File: src/rtl/dm_arbiter_if.sv
// Bundle of the two requester ports and the single-port DM port of dm_arbiter.
// The arbiter connects through the slave modport; whatever drives requests and
// models the DM connects through the master modport.
interface dm_arbiter_if;
    // requester 0 (CPU load/store)
    logic        m0_req;
    logic        m0_we;
    logic [31:0] m0_addr;
    logic [31:0] m0_wd;
    logic        m0_gnt;
    logic        m0_rvalid;
    logic [31:0] m0_rdata;
    logic        m0_err;

    // requester 1 (debug/DMA)
    logic        m1_req;
    logic        m1_we;
    logic [31:0] m1_addr;
    logic [31:0] m1_wd;
    logic        m1_gnt;
    logic        m1_rvalid;
    logic [31:0] m1_rdata;
    logic        m1_err;

    // shared single-port DM, combinational read
    logic        dm_we;
    logic [31:0] dm_addr;
    logic [31:0] dm_wd;
    logic [31:0] dm_rd;

    modport slave (
        input  m0_req, m0_we, m0_addr, m0_wd,
        output m0_gnt, m0_rvalid, m0_rdata, m0_err,
        input  m1_req, m1_we, m1_addr, m1_wd,
        output m1_gnt, m1_rvalid, m1_rdata, m1_err,
        output dm_we, dm_addr, dm_wd,
        input  dm_rd
    );

    modport master (
        output m0_req, m0_we, m0_addr, m0_wd,
        input  m0_gnt, m0_rvalid, m0_rdata, m0_err,
        output m1_req, m1_we, m1_addr, m1_wd,
        input  m1_gnt, m1_rvalid, m1_rdata, m1_err,
        input  dm_we, dm_addr, dm_wd,
        output dm_rd
    );
endinterface

File: src/rtl/dm_arbiter.sv
// Two-requester round-robin arbiter in front of a single-port data memory.
// Each transaction is IDLE -> ACCESS -> RESP, three cycles, one at a time.
//
//   state  | meaning
//   -------+---------------------------------------------------------------
//   IDLE   | waiting; requests sampled, winner's command latched on exit
//   ACCESS | winner granted, DM driven from the latched command, read captured
//   RESP   | winner sees rvalid/err/rdata for one cycle, pointer updated
module dm_arbiter #(
    parameter int unsigned DM_WORDS = 1024
) (
    input  logic          clk_i,
    input  logic          reset_ni,
    dm_arbiter_if.slave   bus,
    output logic          busy_o
);

    typedef enum logic [1:0] {
        IDLE   = 2'd0,
        ACCESS = 2'd1,
        RESP   = 2'd2
    } state_t;

    // one past the last legal byte address; 33 bits so DM_WORDS*4 never wraps
    localparam logic [32:0] DM_BYTES = 33'(DM_WORDS) * 33'd4;

    state_t      state_q, state_d;
    logic        last_q, last_d;       // last-granted requester
    logic        win_q, win_d;         // requester owning the current transaction
    logic        cmd_we_q, cmd_we_d;
    logic [31:0] cmd_addr_q, cmd_addr_d;
    logic [31:0] cmd_wd_q, cmd_wd_d;
    logic [31:0] rdata0_q, rdata0_d;
    logic [31:0] rdata1_q, rdata1_d;

    logic        any_req;
    logic        win_sel;
    logic        cmd_err;
    logic [31:0] rd_capture;

    assign any_req = bus.m0_req | bus.m1_req;

    // Misaligned or out-of-range addresses error out; computed from the latched
    // command so it is stable across ACCESS and RESP.
    assign cmd_err = (cmd_addr_q[1:0] != 2'b00) || ({1'b0, cmd_addr_q} >= DM_BYTES);

    // Read data to capture: only a legal read takes the DM value.
    assign rd_capture = (!cmd_we_q && !cmd_err) ? bus.dm_rd : 32'h0;

    // Winner selection: single request wins outright, a tie goes to the
    // requester that was not granted last.
    always_comb begin
        win_sel = 1'b0;
        if (bus.m0_req && bus.m1_req) begin
            win_sel = ~last_q;
        end else begin
            win_sel = bus.m1_req;
        end
    end

    // State, pointer, command and read-data registers.
    always_ff @(posedge clk_i or negedge reset_ni) begin
        if (!reset_ni) begin
            state_q    <= IDLE;
            last_q     <= 1'b1;
            win_q      <= 1'b0;
            cmd_we_q   <= 1'b0;
            cmd_addr_q <= 32'h0;
            cmd_wd_q   <= 32'h0;
            rdata0_q   <= 32'h0;
            rdata1_q   <= 32'h0;
        end else begin
            state_q    <= state_d;
            last_q     <= last_d;
            win_q      <= win_d;
            cmd_we_q   <= cmd_we_d;
            cmd_addr_q <= cmd_addr_d;
            cmd_wd_q   <= cmd_wd_d;
            rdata0_q   <= rdata0_d;
            rdata1_q   <= rdata1_d;
        end
    end

    // Next-state logic: latch command on leaving IDLE, capture read in ACCESS,
    // move the round-robin pointer in RESP.
    always_comb begin
        state_d    = state_q;
        last_d     = last_q;
        win_d      = win_q;
        cmd_we_d   = cmd_we_q;
        cmd_addr_d = cmd_addr_q;
        cmd_wd_d   = cmd_wd_q;
        rdata0_d   = rdata0_q;
        rdata1_d   = rdata1_q;
        unique case (state_q)
            IDLE: begin
                if (any_req) begin
                    state_d    = ACCESS;
                    win_d      = win_sel;
                    cmd_we_d   = win_sel ? bus.m1_we   : bus.m0_we;
                    cmd_addr_d = win_sel ? bus.m1_addr : bus.m0_addr;
                    cmd_wd_d   = win_sel ? bus.m1_wd   : bus.m0_wd;
                end
            end
            ACCESS: begin
                state_d = RESP;
                if (win_q) begin
                    rdata1_d = rd_capture;
                end else begin
                    rdata0_d = rd_capture;
                end
            end
            RESP: begin
                state_d = IDLE;
                last_d  = win_q;
            end
            default: begin
                state_d = IDLE;
            end
        endcase
    end

    // Outputs decoded from the registered state only, so an async reset
    // clears dm_we and every strobe in the same cycle.
    always_comb begin
        bus.m0_gnt    = 1'b0;
        bus.m1_gnt    = 1'b0;
        bus.m0_rvalid = 1'b0;
        bus.m1_rvalid = 1'b0;
        bus.m0_err    = 1'b0;
        bus.m1_err    = 1'b0;
        bus.m0_rdata  = 32'h0;
        bus.m1_rdata  = 32'h0;
        bus.dm_we     = 1'b0;
        bus.dm_addr   = 32'h0;
        bus.dm_wd     = 32'h0;
        if (state_q == ACCESS) begin
            bus.m0_gnt  = ~win_q;
            bus.m1_gnt  = win_q;
            bus.dm_we   = cmd_we_q & ~cmd_err;
            bus.dm_addr = cmd_addr_q;
            bus.dm_wd   = cmd_wd_q;
        end else if (state_q == RESP) begin
            bus.m0_rvalid = ~win_q;
            bus.m1_rvalid = win_q;
            bus.m0_err    = ~win_q & cmd_err;
            bus.m1_err    = win_q & cmd_err;
            bus.m0_rdata  = win_q ? 32'h0 : rdata0_q;
            bus.m1_rdata  = win_q ? rdata1_q : 32'h0;
        end
    end

    assign busy_o = (state_q != IDLE);

endmodule
File: src/flat_wrapper.sv
// flat-port wrapper written by rule: the top's interface ports become plain ports
module dm_arbiter_flat 
#(
    parameter int unsigned DM_WORDS = 1024
)
  (clk_i, reset_ni, busy_o, bus_m0_req, bus_m0_we, bus_m0_addr, bus_m0_wd, bus_m0_gnt, bus_m0_rvalid, bus_m0_rdata, bus_m0_err, bus_m1_req, bus_m1_we, bus_m1_addr, bus_m1_wd, bus_m1_gnt, bus_m1_rvalid, bus_m1_rdata, bus_m1_err, bus_dm_we, bus_dm_addr, bus_dm_wd, bus_dm_rd);
  dm_arbiter_if bus_i ();
  input  logic clk_i;
  input  logic reset_ni;
  output logic busy_o;
  input wire logic [$bits(bus_i.m0_req)-1:0] bus_m0_req;
  input wire logic [$bits(bus_i.m0_we)-1:0] bus_m0_we;
  input wire logic [$bits(bus_i.m0_addr)-1:0] bus_m0_addr;
  input wire logic [$bits(bus_i.m0_wd)-1:0] bus_m0_wd;
  output wire logic [$bits(bus_i.m0_gnt)-1:0] bus_m0_gnt;
  output wire logic [$bits(bus_i.m0_rvalid)-1:0] bus_m0_rvalid;
  output wire logic [$bits(bus_i.m0_rdata)-1:0] bus_m0_rdata;
  output wire logic [$bits(bus_i.m0_err)-1:0] bus_m0_err;
  input wire logic [$bits(bus_i.m1_req)-1:0] bus_m1_req;
  input wire logic [$bits(bus_i.m1_we)-1:0] bus_m1_we;
  input wire logic [$bits(bus_i.m1_addr)-1:0] bus_m1_addr;
  input wire logic [$bits(bus_i.m1_wd)-1:0] bus_m1_wd;
  output wire logic [$bits(bus_i.m1_gnt)-1:0] bus_m1_gnt;
  output wire logic [$bits(bus_i.m1_rvalid)-1:0] bus_m1_rvalid;
  output wire logic [$bits(bus_i.m1_rdata)-1:0] bus_m1_rdata;
  output wire logic [$bits(bus_i.m1_err)-1:0] bus_m1_err;
  output wire logic [$bits(bus_i.dm_we)-1:0] bus_dm_we;
  output wire logic [$bits(bus_i.dm_addr)-1:0] bus_dm_addr;
  output wire logic [$bits(bus_i.dm_wd)-1:0] bus_dm_wd;
  input wire logic [$bits(bus_i.dm_rd)-1:0] bus_dm_rd;
  assign bus_i.m0_req = bus_m0_req;
  assign bus_i.m0_we = bus_m0_we;
  assign bus_i.m0_addr = bus_m0_addr;
  assign bus_i.m0_wd = bus_m0_wd;
  assign bus_m0_gnt = bus_i.m0_gnt;
  assign bus_m0_rvalid = bus_i.m0_rvalid;
  assign bus_m0_rdata = bus_i.m0_rdata;
  assign bus_m0_err = bus_i.m0_err;
  assign bus_i.m1_req = bus_m1_req;
  assign bus_i.m1_we = bus_m1_we;
  assign bus_i.m1_addr = bus_m1_addr;
  assign bus_i.m1_wd = bus_m1_wd;
  assign bus_m1_gnt = bus_i.m1_gnt;
  assign bus_m1_rvalid = bus_i.m1_rvalid;
  assign bus_m1_rdata = bus_i.m1_rdata;
  assign bus_m1_err = bus_i.m1_err;
  assign bus_dm_we = bus_i.dm_we;
  assign bus_dm_addr = bus_i.dm_addr;
  assign bus_dm_wd = bus_i.dm_wd;
  assign bus_i.dm_rd = bus_dm_rd;
  dm_arbiter #(.DM_WORDS(DM_WORDS)) u_core (.clk_i(clk_i), .reset_ni(reset_ni), .bus(bus_i), .busy_o(busy_o));
endmodule
File: config.mk
export PLATFORM = ihp-sg13g2
export DESIGN_NAME = dm_arbiter_flat
export DESIGN_NICKNAME = d
export VERILOG_FILES = /design/src/rtl/dm_arbiter_if.sv /design/src/rtl/dm_arbiter.sv /design/src/flat_wrapper.sv
export SDC_FILE = /design/constraint.sdc
export NUM_CORES = 1
export LEC_CHECK = 0
export BUFFER_PORTS_ARGS = -buffer_cell sg13g2_buf_2
export CAP_MARGIN = 15
export CORE_UTILIZATION = 45
export DETAILED_ROUTE_END_ITERATION = 6
export GPL_ROUTABILITY_DRIVEN = 0
export PLACE_DENSITY = 0.78
export SLEW_MARGIN = 20
export SYNTH_ARGS = -nofsm -noshare
export SYNTH_HDL_FRONTEND = slang
export SYNTH_SLANG_ARGS = --single-unit
export TNS_END_PERCENT = 20
File: constraint.sdc
create_clock -name clk_i -period 1.1 [get_ports clk_i]
set_input_delay 0.055 -clock clk_i [delete_from_list [all_inputs] [get_ports clk_i]]
set_output_delay 0.055 -clock clk_i [all_outputs]
set_load 0.05 [all_outputs]
File: ihp-sg13g2_excerpts/config.mk
# Some lines of ihp-sg13g2/config.mk
# The design's config.mk overrides what is set with ?=.
export DONT_USE_CELLS += \
sg13g2_lgcp_1 \
sg13g2_sighold \
sg13g2_slgcp_1 \
sg13g2_dfrbp_2
export IO_PLACER_V ?= Metal2
export IO_PLACER_H ?= Metal3
export CORE_MARGIN ?= 17.5
export PLACE_DENSITY ?= 0.65
export MIN_ROUTING_LAYER    ?= Metal2
export MAX_ROUTING_LAYER    ?= Metal5
File: ihp-sg13g2_excerpts/tech.lef
# Some lines of ihp-sg13g2/lef/sg13g2_tech.lef
LAYER Metal2
  TYPE ROUTING ;
  DIRECTION VERTICAL ;
  PITCH 0.48 ;
  WIDTH 0.20 ;
END Metal2
LAYER Metal3
  TYPE ROUTING ;
  DIRECTION HORIZONTAL ;
  PITCH 0.42 ;
  WIDTH 0.20 ;
END Metal3
LAYER Metal4
  TYPE ROUTING ;
  DIRECTION VERTICAL ;
  PITCH 0.48 ;
  WIDTH 0.20 ;
END Metal4
LAYER Metal5
  TYPE ROUTING ;
  DIRECTION HORIZONTAL ;
  PITCH 0.42 ;
  WIDTH 0.20 ;
END Metal5
# Some lines of ihp-sg13g2/lef/sg13g2_stdcell.lef
SITE CoreSite
  CLASS CORE ;
  SIZE 0.48 BY 3.78 ;
END CoreSite
File: ihp-sg13g2_excerpts/setRC.tcl
# Some lines of ihp-sg13g2/setRC.tcl
# kohm/um and pF/um, for estimates until the routed wires are extracted.
set_layer_rc -layer Metal2 -resistance 2.53519E-03 -capacitance 1.69121E-04
set_layer_rc -layer Metal3 -resistance 1.54329E-03 -capacitance 1.82832E-04
set_layer_rc -layer Metal4 -resistance 6.31424E-04 -capacitance 1.66454E-04
set_layer_rc -layer Metal5 -resistance 6.84051E-04 -capacitance 8.57431E-05
set_wire_rc -signal -resistance 2.07259E-03 -capacitance 1.73072E-04
set_wire_rc -clock -resistance 2.48603E-03 -capacitance 1.44812E-04
File: ihp-sg13g2_excerpts/cells.lib
/* Excerpt of the cell library that the flow read, with its values unchanged. It holds, for a
   selection of cell families, the type with the most total area after synthesis of run 1. Some
   cells of the worst setup path after layout of run 1 are included. Some of that path's arcs have
   their delay table, with only the index points near the path's slews and loads. Other cells,
   attributes and tables are omitted. */
/* ihp-sg13g2/lib/sg13g2_stdcell_typ_1p20V_25C.lib */
library (sg13g2_stdcell_typ_1p20V_25C) {
  delay_model : table_lookup;
  capacitive_load_unit (1,pf);
  leakage_power_unit : "1pW";
  time_unit : "1ns";
  voltage_unit : "1V";
  nom_temperature : 25;
  nom_voltage : 1.2;
  operating_conditions (sg13g2_stdcell_typ_1p20V_25C) {
    process : 1;
    temperature : 25;
    voltage : 1.2;
  }
  lu_table_template (TIMING_DELAY_7x7ds1) {
    variable_1 : input_net_transition;
    variable_2 : total_output_net_capacitance;
  }
  cell (sg13g2_and2_1) {
    area : 9.072;
    cell_leakage_power : 137.61;
    pin (X) {
      direction : "output";
      function : "(A*B)";
    }
    pin (A) {
      direction : "input";
      capacitance : 0.00254256;
    }
    pin (B) {
      direction : "input";
      capacitance : 0.00253612;
    }
  }
  cell (sg13g2_and4_2) {
    area : 16.3296;
    pin (X) {
      direction : "output";
      function : "(A*B*C*D)";
      timing () {
        related_pin : "C";
        timing_sense : positive_unate;
        timing_type : combinational;
        cell_rise (TIMING_DELAY_7x7ds1) {
          index_1 ("0.0186, 0.0966, 0.174");
          index_2 ("0.001, 0.0468");
          values ( \
            "0.164102, 0.26281", \
            "0.193103, 0.292539", \
            "0.216531, 0.317117" \
          );
        }
      }
    }
    pin (A) {
      direction : "input";
      capacitance : 0.00237367;
    }
    pin (B) {
      direction : "input";
      capacitance : 0.00249258;
    }
    pin (C) {
      direction : "input";
      capacitance : 0.00249039;
    }
    pin (D) {
      direction : "input";
      capacitance : 0.0024971;
    }
  }
  cell (sg13g2_buf_1) {
    area : 7.2576;
    pin (X) {
      direction : "output";
      function : "A";
      timing () {
        related_pin : "A";
        timing_sense : positive_unate;
        timing_type : combinational;
        cell_rise (TIMING_DELAY_7x7ds1) {
          index_1 ("0.0186, 0.0966");
          index_2 ("0.001, 0.0234");
          values ( \
            "0.0497009, 0.115315", \
            "0.0829743, 0.149228" \
          );
        }
      }
    }
    pin (A) {
      direction : "input";
      capacitance : 0.00226339;
    }
  }
  cell (sg13g2_dfrbpq_1) {
    area : 48.9888;
    cell_leakage_power : 510.516;
    pin (Q) {
      direction : "output";
      function : "IQ";
      timing () {
        related_pin : "CLK";
        timing_sense : non_unate;
        timing_type : rising_edge;
        cell_fall (TIMING_DELAY_7x7ds1) {
          index_1 ("0.0186, 0.0966");
          index_2 ("0.001, 0.0234");
          values ( \
            "0.154285, 0.209118", \
            "0.191894, 0.246853" \
          );
        }
      }
    }
    pin (CLK) {
      direction : "input";
      capacitance : 0.00276968;
    }
    pin (D) {
      direction : "input";
      capacitance : 0.00141962;
    }
    pin (RESET_B) {
      direction : "input";
      capacitance : 0.00508666;
    }
    ff (IQ,IQN) {
      clear : "RESET_B'";
      clocked_on : "CLK";
      next_state : "D";
    }
  }
  cell (sg13g2_mux2_1) {
    area : 18.144;
    cell_leakage_power : 246.339;
    pin (X) {
      direction : "output";
      function : "(!S*A0)+(S*A1)";
    }
    pin (A0) {
      direction : "input";
      capacitance : 0.00278055;
    }
    pin (A1) {
      direction : "input";
      capacitance : 0.00288461;
    }
    pin (S) {
      direction : "input";
      capacitance : 0.00505031;
    }
  }
  cell (sg13g2_nand4_1) {
    area : 10.8864;
    pin (Y) {
      direction : "output";
      function : "!(A*B*C*D)";
      timing () {
        related_pin : "D";
        timing_sense : negative_unate;
        timing_type : combinational;
        cell_fall (TIMING_DELAY_7x7ds1) {
          index_1 ("0.0186, 0.0966, 0.174");
          index_2 ("0.001, 0.0234");
          values ( \
            "0.0829563, 0.26089", \
            "0.108794, 0.289985", \
            "0.1265, 0.313436" \
          );
        }
      }
    }
    pin (A) {
      direction : "input";
      capacitance : 0.00287103;
    }
    pin (B) {
      direction : "input";
      capacitance : 0.00301034;
    }
    pin (C) {
      direction : "input";
      capacitance : 0.00302907;
    }
    pin (D) {
      direction : "input";
      capacitance : 0.00299934;
    }
  }
  cell (sg13g2_o21ai_1) {
    area : 9.072;
    cell_leakage_power : 126.64;
    pin (Y) {
      direction : "output";
      function : "!((A1+A2)*B1)";
      timing () {
        related_pin : "A1";
        timing_sense : negative_unate;
        timing_type : combinational;
        cell_rise (TIMING_DELAY_7x7ds1) {
          index_1 ("0.0186, 0.0966, 0.174, 0.3294");
          index_2 ("0.001, 0.0234");
          values ( \
            "0.0668415, 0.223627", \
            "0.0953483, 0.256032", \
            "0.113884, 0.283765", \
            "0.14018, 0.334521" \
          );
        }
      }
    }
    pin (A1) {
      direction : "input";
      capacitance : 0.00337155;
    }
    pin (A2) {
      direction : "input";
      capacitance : 0.0033406;
    }
    pin (B1) {
      direction : "input";
      capacitance : 0.00320963;
    }
  }
}
Word-level counts from Yosys, hierarchy flattened. Cells that the tools add are included.

Bits in registers: 133. Memory bits (writable): 0. Bits of input ports: 166. Bits in read-only memories: 0. Memories kept: 0. Bits in latches: 0. Output and inout port bits: 136.

Multipliers: 0. Equal/unequal tests: 3. Shift operators: 0. Bitwise logic cells: 7. Reductions and logical operators: 11. Div/mod/pow operators: 0. Multiplexer cells: 26. Order comparisons: 1. $add $sub $neg: 0.

Operators with widths (count): 32-bit two-way mux (11); 32-bit by 13-bit greater-or-equal comparator with 1-bit output, second input constant (1); 1-bit two-way mux (13); 2-bit AND reduction (3); 2-bit case mux with 2 select lines (1); 2-bit nonzero test (2); 1-bit bitwise AND (3); 1-bit inverter (3); 2-bit by 1-bit == test with 1-bit output, second input constant (1); 2-bit == test, second input constant (1); 1-bit logical AND (2); 1-bit zero test (2); 2-bit zero test (1); 2-bit two-way mux (1); 2-bit by 1-bit != test with 1-bit output, second input constant (1); 1-bit logical OR (1); 1-bit bitwise OR (1).

Logic depth before layout (Yosys ltp). Gate-level depths: netlist of run 1.

Depth after elaboration: 5. Depth in mapped cells: 7. Depth with buffers taken out: 4.

Worst setup path before layout of run 1. OpenSTA, ideal clock, no wires.

Kind: flip-flop to flip-flop. From: reg u_core.state_q[1]. To: reg u_core.cmd_addr_q[0]. Path buffers: 2. Arrival: 1.084 ns. Clock period less this slack: 1.206 ns. Library setup time: 0.122 ns. Required time: 0.978 ns. Slack: -0.106 ns. Cell stages (with the launch flop): 7. Cell sequence: dfrbpq_1 or2_1 a21o_1 inv_1 buf_2 buf_2 mux2_1.

Cells in the longest elaborated chain, start to end: 2.

Ends and longest elaborated chain: start, declared (RTL line dm_arbiter.sv:27) `state_t state_q, state_d;`; start signal, assigned (RTL line dm_arbiter.sv:73) `state_q <= state_d;`; 2-bit zero test (RTL line dm_arbiter.sv:95) `unique case (state_q)`; 2-bit AND reduction (no source line); end signal, assigned (RTL line dm_arbiter.sv:77) `cmd_addr_q <= cmd_addr_d;`; end, declared (RTL line dm_arbiter.sv:31) `logic [31:0] cmd_addr_q, cmd_addr_d;`.

No other way between the ends. A chain may end at the register's enable or synchronous reset.

Final worst setup path of run 1.
From: reg u_core.cmd_addr_q[28]. To: reg u_core.rdata1_q[23].

Cells in the longest elaborated chain, start to end: 5.

Ends and longest elaborated chain: 32-bit by 13-bit greater-or-equal comparator with 1-bit output (RTL line dm_arbiter.sv:45) `assign cmd_err = (cmd_addr_q[1:0] != 2'b00) || ({1'b0, cmd_addr_q} >= DM_BYTES);`; 1-bit logical OR (RTL line dm_arbiter.sv:45); 1-bit zero test (RTL line dm_arbiter.sv:48) `assign rd_capture = (!cmd_we_q && !cmd_err) ? bus.dm_rd : 32'h0;`; 1-bit logical AND (RTL line dm_arbiter.sv:48); 32-bit two-way mux (RTL line dm_arbiter.sv:48); end signal, assigned (RTL line dm_arbiter.sv:80) `rdata1_q <= rdata1_d;`; end, declared (RTL line dm_arbiter.sv:34) `logic [31:0] rdata1_q, rdata1_d;`.

No other way between the ends.

The excerpt's cells in the synthesized netlist of run 1.
Instances and area: dfrbpq_1 (count 133, area 6515.5 um2); mux2_1 (count 129, area 2340.6 um2); and2_1 (count 130, area 1179.4 um2); o21ai_1 (count 66, area 598.8 um2); nand4_1 (count 32, area 348.4 um2); buf_1 (count 21, area 152.4 um2); other types (16) (count 125, area 1224.7 um2); total (count 636, area 12359.7 um2).

Worst setup path after layout of run 1, arc by arc. Extracted parasitics: loads include the wires, and delays are computed at the effective capacitance, not at the whole load.

Kind: flip-flop to flip-flop. Launch clock arrival: 0.3632 ns.

Arc by arc: dfrbpq_1 (pins CLK to Q, edges rise to fall, wire delay to the input 0.0000 ns, input slew 0.0258 ns, output load 0.0228 pF, arc delay 0.2108 ns, arrival at the output 0.5739 ns); nor4_2 (pins C to Y, edges fall to rise, wire delay to the input 0.0006 ns, input slew 0.0769 ns, output load 0.0122 pF, arc delay 0.1768 ns, arrival at the output 0.7513 ns); and4_2 (pins C to X, edges rise to rise, wire delay to the input 0.0003 ns, input slew 0.1611 ns, output load 0.0230 pF, arc delay 0.2606 ns, arrival at the output 1.0121 ns); buf_1 (pins A to X, edges rise to rise, wire delay to the input 0.0006 ns, input slew 0.0802 ns, output load 0.0102 pF, arc delay 0.1032 ns, arrival at the output 1.1159 ns); buf_8 (pins A to X, edges rise to rise, wire delay to the input 0.0001 ns, input slew 0.0514 ns, output load 0.0104 pF, arc delay 0.0755 ns, arrival at the output 1.1915 ns); buf_8 (pins A to X, edges rise to rise, wire delay to the input 0.0001 ns, input slew 0.0204 ns, output load 0.0612 pF, arc delay 0.0796 ns, arrival at the output 1.2712 ns); buf_2 (pins A to X, edges rise to rise, wire delay to the input 0.0020 ns, input slew 0.0423 ns, output load 0.0184 pF, arc delay 0.0942 ns, arrival at the output 1.3673 ns); nand4_1 (pins D to Y, edges rise to fall, wire delay to the input 0.0001 ns, input slew 0.0481 ns, output load 0.0113 pF, arc delay 0.1748 ns, arrival at the output 1.5422 ns); o21ai_1 (pins A1 to Y, edges fall to rise, wire delay to the input 0.0001 ns, input slew 0.1564 ns, output load 0.0112 pF, arc delay 0.1859 ns, arrival at the output 1.7283 ns).

Arrival: 1.7285 ns. Required time: 1.3104 ns. Slack: -0.4181 ns.

==> results, run 1 <==
- The flow ran to the end, but the final reports show violations.
- The checks that failed: max-fanout violations, negative setup slack.
- At the worst endpoint, the arrival time is 1.73 ns.
- The post-route clock skew is 0.0121 ns.
- The category of the worst setup path capture point is a flip-flop.
- In the synthesized netlist, the number of instances is 636.
- The depth of the most critical reg-to-reg path is 8.
- The placement row count is 43.
- In this run the register-to-register setup slack is -0.42 ns.
- The count of buffers from port buffering is 301.
- In the finished design, the share of the clock period the worst path needs comes to 1.38.
- The DRC violation total after the first TritonRoute iteration is roughly 890.
- The CTS root buffer is sg13g2_buf_8.
- The finished cells cover ~23000 sq um.
- 302 I/O pins were placed.
- The share of layout cells above drive strength 1 is 0.419.
- The final layout contains routed wiring with a total length of 52300 um.
- The first detailed-routing pass took 5 iterations.
- Using the TritonRoute via totals, the vias-per-cell ratio works out to between 6 and 7.
- The overall die width is 201 um.
- The post-detailed-placement half-perimeter wirelength is 25400 um.
- The number of max-fanout violations in the final report was 1.
- Detailed routing placed a total of 19800 um of wire on Metal3.
- After detailed routing, the average wire length per cell comes to 41.6 um.
- The initial antenna violation count is 0.
- After layout, the minimum clock period comes to between 1.5 and 2 ns.
- Sorting the synthesized cells by how often they occur yields 133 x sg13g2_dfrbpq_1, 130 x sg13g2_and2_1, 129 x sg13g2_mux2_1, 66 x sg13g2_nand2_1, 66 x sg13g2_o21ai_1.
- The internal portion of the total power is 18600 uW.
- Ranked by total cell area, the synthesized netlist is headed by sg13g2_dfrbpq_1 53%, sg13g2_mux2_1 19%, sg13g2_and2_1 9.5%, sg13g2_o21ai_1 4.8%, sg13g2_nand2_1 3.9%.
- The highest fanout seen on the critical path is 8.
- Once routing completed, OpenROAD measured the worst setup slack at -0.418 ns.
- In this run the static leakage power is approximately 0.6 uW.
- The normalized max-slew margin is 0.894.
- Across the run, the number of max-cap violations was 0.
- The core region is 26800 sq um.
- Setup repair after global routing could not meet its margin everywhere.
- The worst setup path is launched from a flip-flop.
- The clock tree from TritonCTS is done.
- For this run, the register share of the synthesized area comes to 0.527.
- In this run, placement finished with an instance count of ~1000.
- The total via count after detailed routing is between 8000 and 9000.
- Setup violations remaining at the end of the flow were counted as 260.
- Averaged over all synthesized cells, the footprint is between 15 and 20 sq um.
- The total power density per cell area is 1150 nW/um^2.
- The endpoint identified for the worst register-to-register timing path is u_core.rdata1_q[23].
- The number of levels the H-tree was split into is 5.
- Across the VDD grid, the largest voltage drop is 18300 uV.
- For this run, the post-layout net count is 1422.
- The mapped netlist covers 12400 sq um.
- The via count of the first global-routing pass was 8076.
- The pre-CTS setup slack is -0.283 ns.
- The filler-free cell count of the finished design is 1259.
- Summed over all instances, the cell type with the most area after synthesis is sg13g2_dfrbpq_1.
- The total grt overflow is 0.
- sg13g2_dfrbpq_1 is the most common cell in the netlist.
- The part of the power in the clock network is 0.239.
- The net count after synthesis is around 800.
- Of the total power, the share spent switching nets is 0.300.
- The clock net sink count is 133.
- The die is between 200 and 250 um tall.
- The total global routing track utilization is 0.157.
- The repair_antennas step left the layout with diodes totalling 0.
- Among all flip-flop cells after synthesis, the most frequent one is sg13g2_dfrbpq_1.
- The total count of hold-check failures in the final report is 0.
- The share of total power dissipated in sequential elements is 0.351.
- After synthesis the netlist holds a flip-flop and latch count of 133.
- The clock tree buffer depth is 3.
- Static timing analysis puts the maximum clock frequency at 659 MHz.
- Summed over all nets, the switching power comes to 7980 uW.
- The pin count of the biggest net entering global routing is 17.
- Clock-pin slew was measured on the worst setup and hold paths at roughly 0.03 ns.
- The post-detailed-route count of antenna-violating nets is 0.
- The endpoint required time on the critical path is ~1.3 ns.
- The first-pass GRT wire length is 68400 um.
- The Metal4 wire length is 5700 um.
- The number of clock buffers added by TritonCTS is 49.
- The share of synthesized area in the top cell type comes to 0.527.
- The combinational cell fraction of total power is 0.410.
- The tap cell instance count is 0.
- The die covers 40300 sq um.
- The post-synthesis to final-layout area growth is 87.4%.
- The worst setup path is of the flip-flop to flip-flop kind.
- The unique cell type count in the Yosys netlist is 22.
- In this run the worst hold path is classified as primary input to asynchronous set/reset pin.
- The DRC violation count after routing is 0.
- The clock latency on the worst-skew pair is 0.37 ns.
- The measured slew at the worst slew-check pin is approximately 0.27 ns.
- The cell area after placement is 16100 sq um.
- The max-slew violation total from the final report came to 0.
- The detailed-routing wirelength on Metal2 is 26800 um.
- For this run, the number of Yosys warnings is 1.
- The worst register-to-register path begins at u_core.cmd_addr_q[28].
- The initial standard-cell utilization of the core is 0.461.
- The final core utilization is 0.863.
-- flip-flops by register name (all words and copies together), names as in the netlist --
| name | count |
|---|---|
| u_core.cmd_addr_q | 32 |
| u_core.cmd_wd_q | 32 |
| u_core.rdata0_q | 32 |
| u_core.rdata1_q | 32 |
| u_core.state_q | 2 |
| u_core.cmd_we_q | 1 |
| u_core.last_q | 1 |
| u_core.win_q | 1 |
-- routing by layer --
layer / vias to the layer above / GRT usage / share of wire
Metal1: 3532 / - / -
Metal2: 4025 / 0.407 / 0.51
Metal3: 613 / 0.213 / 0.38
Metal4: 8 / 0.0321 / 0.11
Metal5: - / 0 / 0.00065
-- cell usage in the layout (no fill, tap or decap), types with 2 or more instances in the layout --
cell type,count
sg13g2_nor4_2,4
sg13g2_nor2b_2,5
sg13g2_nor2_1,2
sg13g2_and2_1,76
sg13g2_buf_1,75
sg13g2_o21ai_1,66
sg13g2_nand4_1,32
sg13g2_mux2_1,128
sg13g2_dlygate4sd3_1,152
sg13g2_nand2_1,66
sg13g2_dfrbpq_1,124
sg13g2_and2_2,54
sg13g2_buf_2,197
sg13g2_buf_16,30
sg13g2_buf_4,11
sg13g2_mux2_2,2
sg13g2_inv_2,2
sg13g2_inv_1,9
sg13g2_buf_8,208
sg13g2_dfrbpq_2,9
-- cells by family (layout without fill, tap and decap cells) --
logic type / count (synthesis) / after routing / share of synthesized area
and+or+nand+nor: 245 / 245 / 0.177
DFF: 133 / 133 / 0.527
muxes: 130 / 130 / 0.191
AOI/OAI and AO/OA: 67 / 67 / 0.0495
buffers and inverters: 61 / 684 / 0.0555
-- power by group through the flow --
| stage | sequential [uW] | combinational [uW] | clock, uW |
|---|---|---|---|
| floorplan | 8900 | 4780 | 0 |
| global placement | 9020 | 7010 | 0 |
| detailed placement | 9030 | 7080 | 0 |
| CTS | 9040 | 9570 | 6130 |
| global route | 9410 | 11200 | 6570 |
| finish | 9350 | 10900 | 6350 |
-- critical path, cell delays in order (launching register included) --
cell	delay, ns
sg13g2_dfrbpq_1	0.21
sg13g2_nor4_2	0.18
sg13g2_and4_2	0.26
sg13g2_buf_1	0.10
sg13g2_buf_8	0.08
sg13g2_buf_8	0.08
sg13g2_buf_2	0.09
sg13g2_nand4_1	0.17
sg13g2_o21ai_1	0.19
-- per-stage QoR --
| stage | hold slack, ns | total power [uW] | setup TNS (ns) |
|---|---|---|---|
| 3_3_place_gp | 0.254 | 16000 | -12.24 |
| 4_1_cts | 0.00213 | 24700 | -38.62 |
| 2_1_floorplan | 0.152 | 13700 | -0.853 |
| 5_1_grt | 0.000347 | 27200 | -63.09 |
| 3_5_place_dp | 0.260 | 16100 | -14.01 |
| 6_report | 0.0210 | 26600 | -49.27 |
-- worst max path at each step --
stage / end / slack [ns] / start
final: u_core.rdata1_q[23] / -0.42 / u_core.cmd_addr_q[28]
after global routing: bus_dm_we / -0.48 / u_core.cmd_addr_q[28]
after floorplan: bus_m1_rdata[23] / -0.03 / u_core.state_q[1]
after detailed placement: u_core.rdata0_q[30] / -0.28 / u_core.cmd_addr_q[16]
after CTS: bus_dm_we / -0.41 / u_core.cmd_addr_q[20]
after global placement: u_core.rdata0_q[29] / -0.23 / u_core.cmd_addr_q[16]
-- final cells by class --
type	instances	area, sq um
Sequential cell	133	6530
Inverter	6	36.3
Fill cell	666	3670
Multi-Input combinational cell	442	5330
Clock buffer	49	1500
Clock inverter	5	27.2
Timing Repair Buffer	624	9740
-- what timing repair did --
action | 4_1_cts | 5_1_grt
resized for setup | 327 | 94
pin swaps | 21 | 45
endpoints found under the setup margin | 215 | 259
setup buffers | 24 | 9
hold buffers | 152 | 0
endpoints found under the hold margin | 125 | 0
Note: power is estimated with default switching activity, not from simulation.
==> run 2, diff against run 1 <==
--- a/config.mk
+++ b/config.mk
@@ -7,10 +7,10 @@
 export LEC_CHECK = 0
 export BUFFER_PORTS_ARGS = -buffer_cell sg13g2_buf_2
 export CAP_MARGIN = 15
-export CORE_UTILIZATION = 45
+export CORE_UTILIZATION = 50
 export DETAILED_ROUTE_END_ITERATION = 6
 export GPL_ROUTABILITY_DRIVEN = 0
-export PLACE_DENSITY = 0.78
+export PLACE_DENSITY = 0.82
 export SLEW_MARGIN = 20
 export SYNTH_ARGS = -nofsm -noshare
 export SYNTH_HDL_FRONTEND = slang
==> constraint.sdc (replaced) <==
create_clock -name clk_i -period 1.7 [get_ports clk_i]
set_input_delay 0.085 -clock clk_i [delete_from_list [all_inputs] [get_ports clk_i]]
set_output_delay 0.085 -clock clk_i [all_outputs]
set_load 0.02 [all_outputs]
==> results, run 2 (synthesized netlist as in run 1, its figures left out) <==
- Following the worst setup path forward leads to its endpoint at bus_dm_we.
- For this design the total switching power over the nets is 3320 uW.
- The HPWL after detailed placement is 24700 um.
- The initial antenna violation count came to 0.
- The slowest stage of the critical path belongs to the cell sg13g2_and4_2.
- In this run the count of I/O pins placed on the die edge is 302.
- The floorplan die height is 192 um.
- The minimum clock period after layout is 1.63 ns.
- The maximum cell stage delay along the critical path is 0.32 ns.
- The worst pin sits at a relative slew slack of 0.875.
- Relative to the synthesized area, the layout overhead comes to 48.2%.
- The most common library cell in the layout ignoring fill and taps is sg13g2_buf_2.
- Dividing total power by cell area gives a power density of ~740 nW/um^2.
- The worst hold slack is 0.0125 ns.
- The worst hold path was traced through 3 stages.
- The worst register-to-register path has a depth of 6.
- At the worst endpoint, the required time is 1.62 ns.
- Of the total power, combinational logic draws 0.272.
- The worst register-to-register path begins at u_core.last_q.
- Of the total power, the share spent switching nets is 0.246.
- In the layout the commonest cells are 316 x sg13g2_buf_2, 133 x sg13g2_dfrbpq_1, 129 x sg13g2_and2_1, 129 x sg13g2_mux2_1, 87 x sg13g2_dlygate4sd3_1.
- The measured slew at the worst slew-check pin is 0.314 ns.
- The via count of the first global-routing pass is 6861.
- TritonCTS built the clock tree.
- The worst setup path is captured at an output port.
- The total count of hold-check failures in the final report is 0.
- The total via count after detailed routing is 6648.
- The tap cell instance count is 0.
- The die covers 37000 sq um.
- The type of the worst setup path is flip-flop to output port.
- STA classifies the critical path startpoint as a flip-flop.
- Setup repair after global routing could not meet its margin everywhere.
- In this run, the number of DRC markers left after iteration 0 of detailed routing was 413.
- The share of layout cells above drive strength 1 is 0.337.
- The clock transition time at the flip-flop clock pins of the worst setup and hold paths is 0.02 ns.
- The sum of negative setup slack is 0 ns.
- The clock latency on the worst-skew pair is around 0.37 ns.
- Once layout is complete, the utilization of the core stands at 0.753.
- The max-slew violation total from the final report was 0.
- The final reports fail on max-fanout violations.
- Counting the buffers created by CTS gives 49.
- STA puts the critical path data arrival time at 1.55 ns.
- The placement row count is 41.
- Entering global routing, the biggest net connects 17 pins.
- In this run the remaining antenna-violating nets after routing total 0.
- From left edge to right edge, the die measures 192 um.
- The clock passes through at most 3 buffers.
- The first global-routing pass estimated 51900 um of wire.
- Of the total power, registers draw 0.436.
- Setup violations remaining at the end of the flow were counted as 0.
- The number of max-fanout violations in the final report came to 1.
- Port buffering added 301 buffers.
- The part of the power in the clock network is 0.292.
- In this run the register-to-register setup slack is 0.09 ns.
- Walking the worst path, the cells encountered are nor4_1 -> and4_2 -> buf_8 -> and2_2 -> and3_1 -> buf_2.
- The post-route clock skew is approximately 0.011 ns.
- The antenna diode instance count is 0.
- Max-cap violations in this run came to 0.
- The highest fanout seen on the critical path is 7.
- The cell sitting at the root of the clock tree is a sg13g2_buf_8.
- The endpoint identified for the worst register-to-register timing path is u_core.cmd_wd_q[9].
- The layout net count is 1292.
- After detailed routing, the number of remaining DRC violations is 0.
- The analysis attributes to cell leakage a power of 0.574 uW.
- The flow ran to the end, but the final reports show violations.
- Summing all multi-input logic gate instances after layout gives roughly 5200 sq um.
- The total wire length after detailed routing is about 36000 um.
- The cell area after placement is 15300 sq um.
- The total grt overflow is 0.
- Derived from the worst setup path, the maximum achievable clock frequency is ~610 MHz.
- The detailed-routing iteration count for the pre-antenna-repair pass is 5.
- The pre-CTS setup slack is 0.200 ns.
- The class of the tightest hold or removal check is primary input to flip-flop.
- The start point of the critical path is u_core.cmd_addr_q[23].
- The sequential cells in the finished layout cover a total of about 6500 sq um.
- The via density per instance is 5.89.
- The maximum vdd drop is 17100 uV.
- The initial standard-cell utilization of the core is 0.508.
- The post-layout worst setup margin is roughly 0.067 ns.
- Counting the fill cells in the layout gives 903.
- The region available for standard cell placement spans ~24000 sq um.
- The total global routing track utilization is 0.126.
- The routed wirelength normalized by instance count is 31.5 um.
- Cell internal power was estimated by the tool at 10200 uW.
- The total non-filler cell area in the finished layout is 18300 sq um.
- In the finished design, the share of the clock period the worst path needs comes to 0.961.
- The clock net sink count is 133.
- The clock tree synthesis step divided the H-tree into 5 levels.
## run 2: worst min-delay path by stage
stage | from | endpoint | slack (ns)
final | bus_m0_wd[12] | u_core.cmd_wd_q[12] | 0.01
after CTS | bus_m1_wd[25] | u_core.cmd_wd_q[25] | 0.0003
after floorplan | reset_ni | u_core.cmd_addr_q[0] | 0.18
after global placement | u_core.rdata0_q[18] | u_core.rdata0_q[18] | 0.27
after detailed placement | u_core.rdata0_q[3] | u_core.rdata0_q[3] | 0.28
after global routing | bus_m1_addr[4] | u_core.cmd_addr_q[4] | 0.002
## run 2: metal layers
| metal | GRT usage | routed length [um] | up-vias |
|---|---|---|---|
| Metal3 | 0.194 | 15400 | 293 |
| Metal1 | - | - | 3268 |
| Metal5 | 0 | 18 | - |
| Metal4 | 0.00554 | 1880 | 6 |
| Metal2 | 0.318 | 18300 | 3081 |
## run 2: what timing repair did
action,4_1_cts,5_1_grt
endpoints found under the setup margin,2,17
setup buffers,1,0
gates resized for setup,1,4
hold buffers,83,4
endpoints found under the hold margin,92,3
pin swaps,0,1
## run 2: power groups by stage
stage          Sequential [uW]  Combinational (uW)  Clock (uW)
6_report                  5880                3670        3930
5_1_grt                   5960                3920        4100
4_1_cts                   5880                3600        3950
3_5_place_dp              5890                3420           0
3_3_place_gp              5870                3350           0
2_1_floorplan             5760                2360           0
## run 2: worst max-delay path, delay by kind of cell (launching register included)
kind	cells	cell delay (ns)
simple gates	4	0.78
buf+inv	2	0.22
flops	1	0.19
## run 2: cell type report
class | count | share of cell area
clock buffers | 49 | 0.0821
multi-input cells | 442 | 0.282
repair buffers | 494 | 0.277
flip-flops and latches | 133 | 0.356
inverters | 6 | 0.00178
clock inverters | 5 | 0.00149
## run 2: metrics by stage
step	power (uW)	cells
after global placement	9230	986
after floorplan	8120	636
after detailed placement	9310	987
after global routing	14000	1129
final	13500	1129
after CTS	13400	1125
==> run 3, diff against run 2 <==
--- a/config.mk
+++ b/config.mk
@@ -7,6 +7,7 @@
 export LEC_CHECK = 0
 export BUFFER_PORTS_ARGS = -buffer_cell sg13g2_buf_2
 export CAP_MARGIN = 15
+export CORE_ASPECT_RATIO = 0.9
 export CORE_UTILIZATION = 50
 export DETAILED_ROUTE_END_ITERATION = 6
 export GPL_ROUTABILITY_DRIVEN = 0
==> results, run 3 (synthesized netlist as in run 1, its figures left out) <==
- The flow ran to the end, but the final reports show violations.
- The final reports fail on max-fanout violations.
- The most common library cell in the layout ignoring fill and taps is sg13g2_buf_2.
- The DRC violation count after routing is 0.
- STA classifies the critical path startpoint as a flip-flop.
- The max-slew violation total from the final report is 0.
- The share of total power dissipated in sequential elements is 0.436.
- The worst hold slack is 0.0127 ns.
- The post-route clock skew is 0.00879 ns.
- The type of the worst setup path is flip-flop to output port.
- In the global route stage, overall resource usage came out at 0.132.
- The CTS root buffer is sg13g2_buf_8.
- The critical path's most frequent cell is sg13g2_buf_2.
- The total wire length after detailed routing is 37100 um.
- Setup repair after global routing left no endpoint under its margin.
- The total I/O pin count is 302.
- The share of layout cells above drive strength 1 is 0.333.
- The maximum vdd drop is 9050 uV.
- The worst hold path cell count is 3.
- The share of the cycle needed by the critical path after routing is 0.913.
- The minimum setup slack among reg-to-reg paths is 0.16 ns.
- The post-detailed-route count of antenna-violating nets is 0.
- The critical path goes through nor2b_1 -> and2_1 -> buf_2 -> buf_2 -> nor2b_1 -> buf_2.
- Buffers inserted during clock tree synthesis total 49.
- For this run, the top clock speed supported by timing is around 640 MHz.
- The clock tree buffer depth is 3.
- Row generation in the floorplan step produced 39 rows.
- In this run the critical register-to-register path is launched from u_core.cmd_addr_q[27].
- Headroom to the max-slew limit came out at 0.874.
- Buffers placed on the I/O ports in this run total 301.
- The overall die width is 201 um.
- The number of levels the H-tree was split into is 5.
- The total power density per cell area is 739 nW/um^2.
- The net load switching power is 3440 uW.
- The share of total power dissipated in combinational logic is 0.272.
- The initial antenna violation count was 0.
- The routed layout has 6650 vias.
- In the layout the commonest cells are 317 x sg13g2_buf_2, 133 x sg13g2_dfrbpq_1, 130 x sg13g2_and2_1.
- The routed wirelength normalized by instance count is around 33 um.
- In this run the worst path has a maximum fanout of 8.
- After the flow finishes, the layout carries non-filler instances totaling roughly 1100.
- The tap cell instance count is 0.
- TritonCTS built the clock tree.
- The detailed-routing iteration count for the pre-antenna-repair pass is 5.
- The maximum cell stage delay along the critical path is 0.19 ns.
- The via count of the first global-routing pass is roughly 6900.
- For the pin with the worst max-slew slack, the measured transition is 0.317 ns.
- After routing, the total negative slack on setup checks comes to 0 ns.
- Subtracting the final worst setup slack from the clock period gives 1.55 ns.
- The layout net count is 1300.
- The number of max-capacitance violations reported is 0.
- The via density per instance is 5.85.
- The floorplan die height is 184 um.
- The start point of the critical path is u_core.state_q[1].
- The share of total power consumed by net switching is 0.253.
- Counting every sink on the clock net gives 133.
- The pin count of the biggest net entering global routing is 17.
- The repair_antennas step left the layout with diodes totalling 0.
- For the worst setup path, the data required time is 1.62 ns.
- The post-synthesis to final-layout area growth is 48.3%.
- The slowest cell on the critical path is sg13g2_dfrbpq_1.
- The part of the power in the clock network is 0.292.
- The number of max-fanout violations in the final report is 1.
- Clock latency on the worst-skew pair, taken at its later pin, is 0.37 ns.
- The setup-violating endpoint count in the final report is 0.
- Summed over all layers, the global routing overflow is 0.
- The category of the worst setup path capture point is an output port.
- The leakage dissipation is about 0.57 uW.
- The HPWL after detailed placement is 25000 um.
- The total count of hold-check failures in the final report is 0.
- The area of the die is roughly 37000 sq um.
- The arrival time of data at the critical path endpoint is 1.47 ns.
- After clock tree synthesis, the clock-pin slew on the worst setup and hold paths is roughly 0.030 ns.
- The first global-routing pass estimated between 50000 and 60000 um of wire.
- The cell-internal power is around 10000 uW.
- The number of placed instances, taps included is 993.
- For the worst flop-to-flop path, the logic depth is 6.
- The area of the placeable core is 24300 sq um.
- The class of the tightest hold or removal check is primary input to flip-flop.
- The detailed router finished its first iteration with 500 violations.
- The initial standard-cell utilization of the core is 0.508.
- The origin of the worst min-delay path is bus_m0_wd[11].
run 3: cell type report:
type | count | area, sq um
Fill cell | 910 | 6010
Clock buffer | 49 | 1500
Sequential cell | 133 | 6520
Inverter | 6 | 32.7
Multi-Input combinational cell | 442 | 5180
Timing Repair Buffer | 502 | 5080
Clock inverter | 5 | 27.2
run 3: layer usage:
metal / GRT usage / wire length, um
Metal2: 0.336 / 19700
Metal3: 0.199 / 15800
Metal4: 0.00660 / 1580
Metal5: 0 / 5
run 3: power groups by stage:
stage | registers, uW | clock network (uW) | logic [uW]
after global placement | 5870 | 0 | 3300
after floorplan | 5760 | 0 | 2360
after detailed placement | 5890 | 0 | 3370
final | 5920 | 3960 | 3680
after CTS | 5880 | 3960 | 3550
after global routing | 5980 | 4120 | 3920
run 3: what timing repair did:
item / CTS / global route
endpoints found under the setup margin: 5 / 44
hold buffers: 83 / 3
hold endpoints to repair: 90 / 2
setup buffers: 0 / 4
gates resized for setup: 1 / 6
pin swaps: 0 / 2
run 3: metrics by stage:
step / setup slack [ns] / util / power, uW / cell area [sq um]
2_1_floorplan: 0.592 / - / 8120 / 12400
5_1_grt: 0.0346 / 0.753 / 14000 / 18300
6_report: 0.148 / 0.753 / 13600 / 18300
3_3_place_gp: 0.326 / 0.630 / 9170 / 15300
4_1_cts: 0.000553 / 0.749 / 13400 / 18200
3_5_place_dp: 0.256 / 0.630 / 9260 / 15300
run 3: path summary, 6_finish.rpt:
check | endpoint
max | bus_m1_err
min | u_core.cmd_wd_q[11]
max reg2reg | u_core.rdata0_q[23]
min reg2reg | u_core.rdata1_q[24]
max in group asynchronous | u_core.rdata1_q[19]
min in group asynchronous | u_core.cmd_wd_q[22]
run 3: worst max-delay path, delay by kind of cell, from the launching register on:
kind,cells,cell delay (ns)
flip-flops,1,0.19
AND/OR/NAND/NOR,3,0.45
buffers and inverters,3,0.47
